File: src/rtl/pipelined_alu.sv
// pipelined_alu: valid/ready add/sub/select ALU with a STAGES-deep elastic pipeline
// and a wrapping count of delivered results.
module pipelined_alu #(
    parameter int WIDTH     = 16,
    parameter int STAGES    = 2,
    parameter int CNT_WIDTH = 16
) (
    input  logic                 clk,
    input  logic                 rst,
    input  logic                 in_valid,
    output logic                 in_ready,
    input  logic [WIDTH-1:0]     a,
    input  logic [WIDTH-1:0]     b,
    input  logic [1:0]           op,
    output logic                 out_valid,
    input  logic                 out_ready,
    output logic [WIDTH-1:0]     result,
    output logic                 carry,
    output logic [CNT_WIDTH-1:0] op_count
);
    logic [STAGES-1:0]          vld_q, vld_d, load;
    logic [STAGES-1:0][WIDTH:0] dat_q, dat_d;
    logic [STAGES:0]            vsrc;
    logic [STAGES:0][WIDTH:0]   dsrc;
    logic [WIDTH:0]             alu;
    logic [CNT_WIDTH-1:0]       cnt_q, cnt_d;
    logic                       accept, out_hs, full;

    // Top bit is carry-out for add and borrow for sub, since both use a zero-extended operation.
    always_comb begin
        alu = op == 2'b00 ? {1'b0, a} + {1'b0, b} :
              op == 2'b01 ? {1'b0, a} - {1'b0, b} :
              op == 2'b10 ? {1'b0, a} : {1'b0, b};
    end

    // A stage may load when any stage from it to the output is empty, or the output drains.
    always_comb begin
        full = 1'b1;
        load = '0;
        for (int k = STAGES - 1; k >= 0; k--) begin
            full    = full & vld_q[k];
            load[k] = out_ready | !full;
        end
    end

    assign in_ready = !rst & load[0];
    assign accept   = in_valid & in_ready;
    assign out_hs   = vld_q[STAGES-1] & out_ready;
    assign vsrc     = {vld_q, accept};
    assign dsrc     = {dat_q, alu};

    always_comb begin
        vld_d = vld_q;
        dat_d = dat_q;
        for (int k = 0; k < STAGES; k++) begin
            vld_d[k] = load[k] ? vsrc[k] : vld_q[k];
            dat_d[k] = load[k] ? dsrc[k] : dat_q[k];
        end
        cnt_d = cnt_q + CNT_WIDTH'(out_hs);
    end

    always_ff @(posedge clk) begin
        if (rst) begin
            vld_q <= '0;
            dat_q <= '0;
            cnt_q <= '0;
        end else begin
            vld_q <= vld_d;
            dat_q <= dat_d;
            cnt_q <= cnt_d;
        end
    end

    assign out_valid = vld_q[STAGES-1];
    assign result    = dat_q[STAGES-1][WIDTH-1:0];
    assign carry     = dat_q[STAGES-1][WIDTH];
    assign op_count  = cnt_q;
endmodule

File: config.mk
export PLATFORM = asap7
export DESIGN_NAME = pipelined_alu
export DESIGN_NICKNAME = d
export VERILOG_FILES = /design/src/rtl/pipelined_alu.sv
export SDC_FILE = /design/constraint.sdc
export NUM_CORES = 1
export LEC_CHECK = 0
export ABC_CLOCK_PERIOD_IN_PS = 1125
export BUFFER_PORTS_ARGS = -buffer_cell BUFx2_ASAP7_75t_R
export CAP_MARGIN = 25
export CELL_PAD_IN_SITES_DETAIL_PLACEMENT = 1
export CELL_PAD_IN_SITES_GLOBAL_PLACEMENT = 2
export CORE_AREA = 2.5 2.5 16 16.2
export CORNER = TC
export DETAILED_ROUTE_END_ITERATION = 8
export DIE_AREA = 0 0 18.5 18.7
export GPL_TIMING_DRIVEN = 0
export PLACE_DENSITY_LB_ADDON = 0.1
export SYNTH_ARGS = -nofsm -noshare
export SYNTH_HDL_FRONTEND = slang
export SYNTH_SLANG_ARGS = --single-unit
File: constraint.sdc
# times in ps, capacitances in fF
create_clock -name clk -period 1125 [get_ports clk]
set_input_delay 337.5 -clock clk [delete_from_list [all_inputs] [get_ports clk]]
set_output_delay 337.5 -clock clk [all_outputs]
set_load 3 [all_outputs]
==> flow_summary_export.csv <==
group,metric,value,unit
status,status,"complete, no violations",
die,die_y,18.7,um
die,placementRows,50,
routing,routed_wl,1840,um
clocking,cts_setup_buffers,0,
worst_setup_path,r2r_cells,8,
clocking,cts_hold_buf,0,
clocking,post_cts_resized,0,
finish,finalNetCount,737,
synthesis,synth_area_leaders,"DFFHQNx1 (21%), OA211x2 (7.3%), NAND2x1 (7.1%)",
power_and_ir_drop,peakVddDrop,0.000638,V
clocking,clock-sinks,52,
routing,dr.pass1.iters,4,
power_and_ir_drop,switching_power,0.0524,mW
worst_setup_path,cp_data_required_time,788,ps
worst_setup_path,rr_endpoint,"op_count[15]",
routing,routed_via_density,7.03,
finish,syn2layout_area_growth,10.7,%
finish,post-route-util,43.6,%
finish,final_layout_size_suffix_gt1_share,45.0,%
min_path,whs_endpoint,"dat_q[2]",
finish,final_cell_mix,"BUFx2 (116), INVx1 (71), NAND2x1 (58)",
power_and_ir_drop,p_clk_share,19.1,%
synthesis,synth-async-reset-ratio,0,%
synthesis,yosysUniqueCellTypes,37,
die,initial_utilization,39.3,%
placed_design,gp_congestion,0.556,
synthesis,ys.flop_type,"DFFHQNx1",
routing,drc_errors,0,
clocking,cts-buffers-inserted,5,
die,io_pins,73,
worst_setup_path,cpMaxStageDelayCell,"BUFx2",
clocking,clk_pin_slew_worst_paths,26,ps
synthesis,syn_avg_cell_area,0.112,sq um
power_and_ir_drop,switching_share,33.3,%
finish,diodes,0,
worst_setup_path,crit_path_max_incr_delay,44,ps
sta,drv_slew,0,
sta,setup_violations,0,
power_and_ir_drop,cellPowerDensity,1990,nW/um^2
power_and_ir_drop,pwr-share-comb,42.1,%
sta,fin_crit,858,ps
finish,final_common_cell,"BUFx2",
finish,fin_cells,798,
sta,rsz0062_at_grt,"false",
power_and_ir_drop,power_frac_seq,38.8,%
routing,drt-m2-wl,779,um
die,die_x,18.5,um
worst_setup_path,cp-end-kind,"output port",
synthesis,synth_largest_area_cell,"DFFHQNx1",
worst_setup_path,rrSetupSlack,707,ps
synthesis,ys_ff_latch,52,
sta,fin_setup_tns,0,ps
power_and_ir_drop,finalPower,0.158,mW
worst_setup_path,path_buf_inv,4,
synthesis,yosys.area.top_type_share,21.2,%
grt,track_usage,6.29,%
grt,grt_pass1_wl,2830,um
power_and_ir_drop,leakage,65.8,nW
die,die_area,346,sq um
sta,hold_viol,0,
worst_setup_path,critPathKind,"in2out",
routing,first_iter_violations,70,
placed_design,portBuffers,53,
clocking,worstSkewPairLatency,58,ps
run,max-cap-violations,0,
worst_setup_path,critical_path.startpoint,"out_ready",
sta,skew,3.73,ps
routing,wire_per_inst,2.31,um
sta,max_slew_margin,71.9,%
placed_design,dp_hpwl,1540,um
worst_setup_path,path_cells,"BUFx2 -> OR2x2 -> BUFx2 -> NOR2x1 -> BUFx2 -> NOR2x1 -> BUFx2",
routing,ant_nets,0,
sta,tightest_slew,89.9,ps
synthesis,seq_area_frac_synth,21.2,%
clocking,clock_path_buffers,2,
worst_setup_path,crit_top_cell,"BUFx2",
placed_design,place_inst,790,
die,fp.coreArea,182,sq um
clocking,cts_tree,"done",
sta,finalCritPeriodShare,76.3,%
sta,fmax,1170,MHz
min_path,hp-start,"dat_q[2]",
worst_setup_path,start_kind,"input port",
routing,wl_m3,861,um
min_path,hold_depth,1,
synthesis,synthesis.area,71.4,sq um
grt,grt_pass1_vias,5409,
worst_setup_path,regToRegStartpoint,"vld_q[1]",
worst_setup_path,critPathArrivalTime,520,ps
clocking,htree_levels,2,
grt,grt_max_degree,16,
grt,grt_remaining_overflow,0,
sta,hold_ws,60.7,ps
power_and_ir_drop,p_int,0.105,mW
worst_setup_path,cpLargestDelayFamily,"buffers and inverters",
synthesis,syn_inst,637,
synthesis,syn_nets,677,
synthesis,yosysWarnings,1,
routing,dr_wl_m4,135,um
worst_setup_path,path_max_fanout,10,
routing,vias,5611,
clocking,clockRootBuffer,"BUFx4",
min_path,hp-class,"reg2reg",
## cells in the mapped netlist, drive strengths merged (3+ instances only)
| master | count |
|---|---|
| AO221 | 10 |
| BUF | 62 |
| AOI22 | 3 |
| OR3 | 29 |
| XOR2 | 7 |
| AND3 | 31 |
| OR4 | 13 |
| AOI21 | 19 |
| NOR3 | 3 |
| AOI211 | 3 |
| NAND2 | 58 |
| AND2 | 46 |
| INV | 71 |
| OAI21 | 10 |
| OA21 | 25 |
| AO32 | 3 |
| NAND3 | 3 |
| MAJ | 20 |
| OA211 | 45 |
| OR2 | 14 |
| DFFHQN | 52 |
| NOR2 | 27 |
| AO21 | 37 |
| XNOR2 | 28 |
## metrics by stage
stage / setup slack [ps] / instance area (sq um)
2_1_floorplan: 318 / 71.4
3_3_place_gp: 266 / 78.2
3_5_place_dp: 265 / 78.2
4_1_cts: 265 / 79.1
5_1_grt: 258 / 79.1
6_report: 267 / 79.1
## power groups by stage
stage	Clock [mW]	Combinational (mW)	Sequential, mW
3_5_place_dp	0	0.0666	0.0636
5_1_grt	0.0321	0.0697	0.0614
4_1_cts	0.0308	0.0667	0.0612
3_3_place_gp	0	0.0659	0.0635
6_report	0.0300	0.0663	0.0612
2_1_floorplan	0	0.0556	0.0633
## how the worst max path moves through the flow
stage / cells past startpoint / slack (ps) / end
after global routing: 7 / 258 / in_ready
after CTS: 7 / 265 / in_ready
final: 7 / 267 / in_ready
after floorplan: 5 / 318 / in_ready
after detailed placement: 7 / 265 / in_ready
after global placement: 7 / 266 / in_ready
## cell type report
class                   instances  area [sq um]
flip-flops and latches         52          15.2
fillers                      1245           102
repair buffers                 53          3.86
well taps                     100          2.92
multi-input cells             452          48.6
inverters                      71          3.11
clock inverters                 1        0.0729
clock buffers                   7         0.787
plain buffers                  62          4.52
## flip-flops by register name, summed over array words and instances, names as in the netlist
name	cells
dat_q	17
op_count	16
result	16
vld_q	2
carry	1
## routing by layer
metal,global-route usage [%],share of wire [%]
M2,14.3,42
M7,0,0
M5,1.55,3.5
M6,0,0
M4,1.98,7.3
M3,12.6,47
## cell families (layout without fill, tap and decap cells)
logic type | count (synthesis) | in the layout | synth area share (%)
xor gates and xnor gates | 35 | 35 | 7.88
AOI/OAI and AO/OA | 165 | 165 | 26.7
adders and majority gates | 22 | 22 | 4.25
DFF | 52 | 52 | 21.2
and+or+nand+nor | 230 | 230 | 29.3
buffers and inverters | 133 | 194 | 10.7
Power figures use the tool's default switching activity.
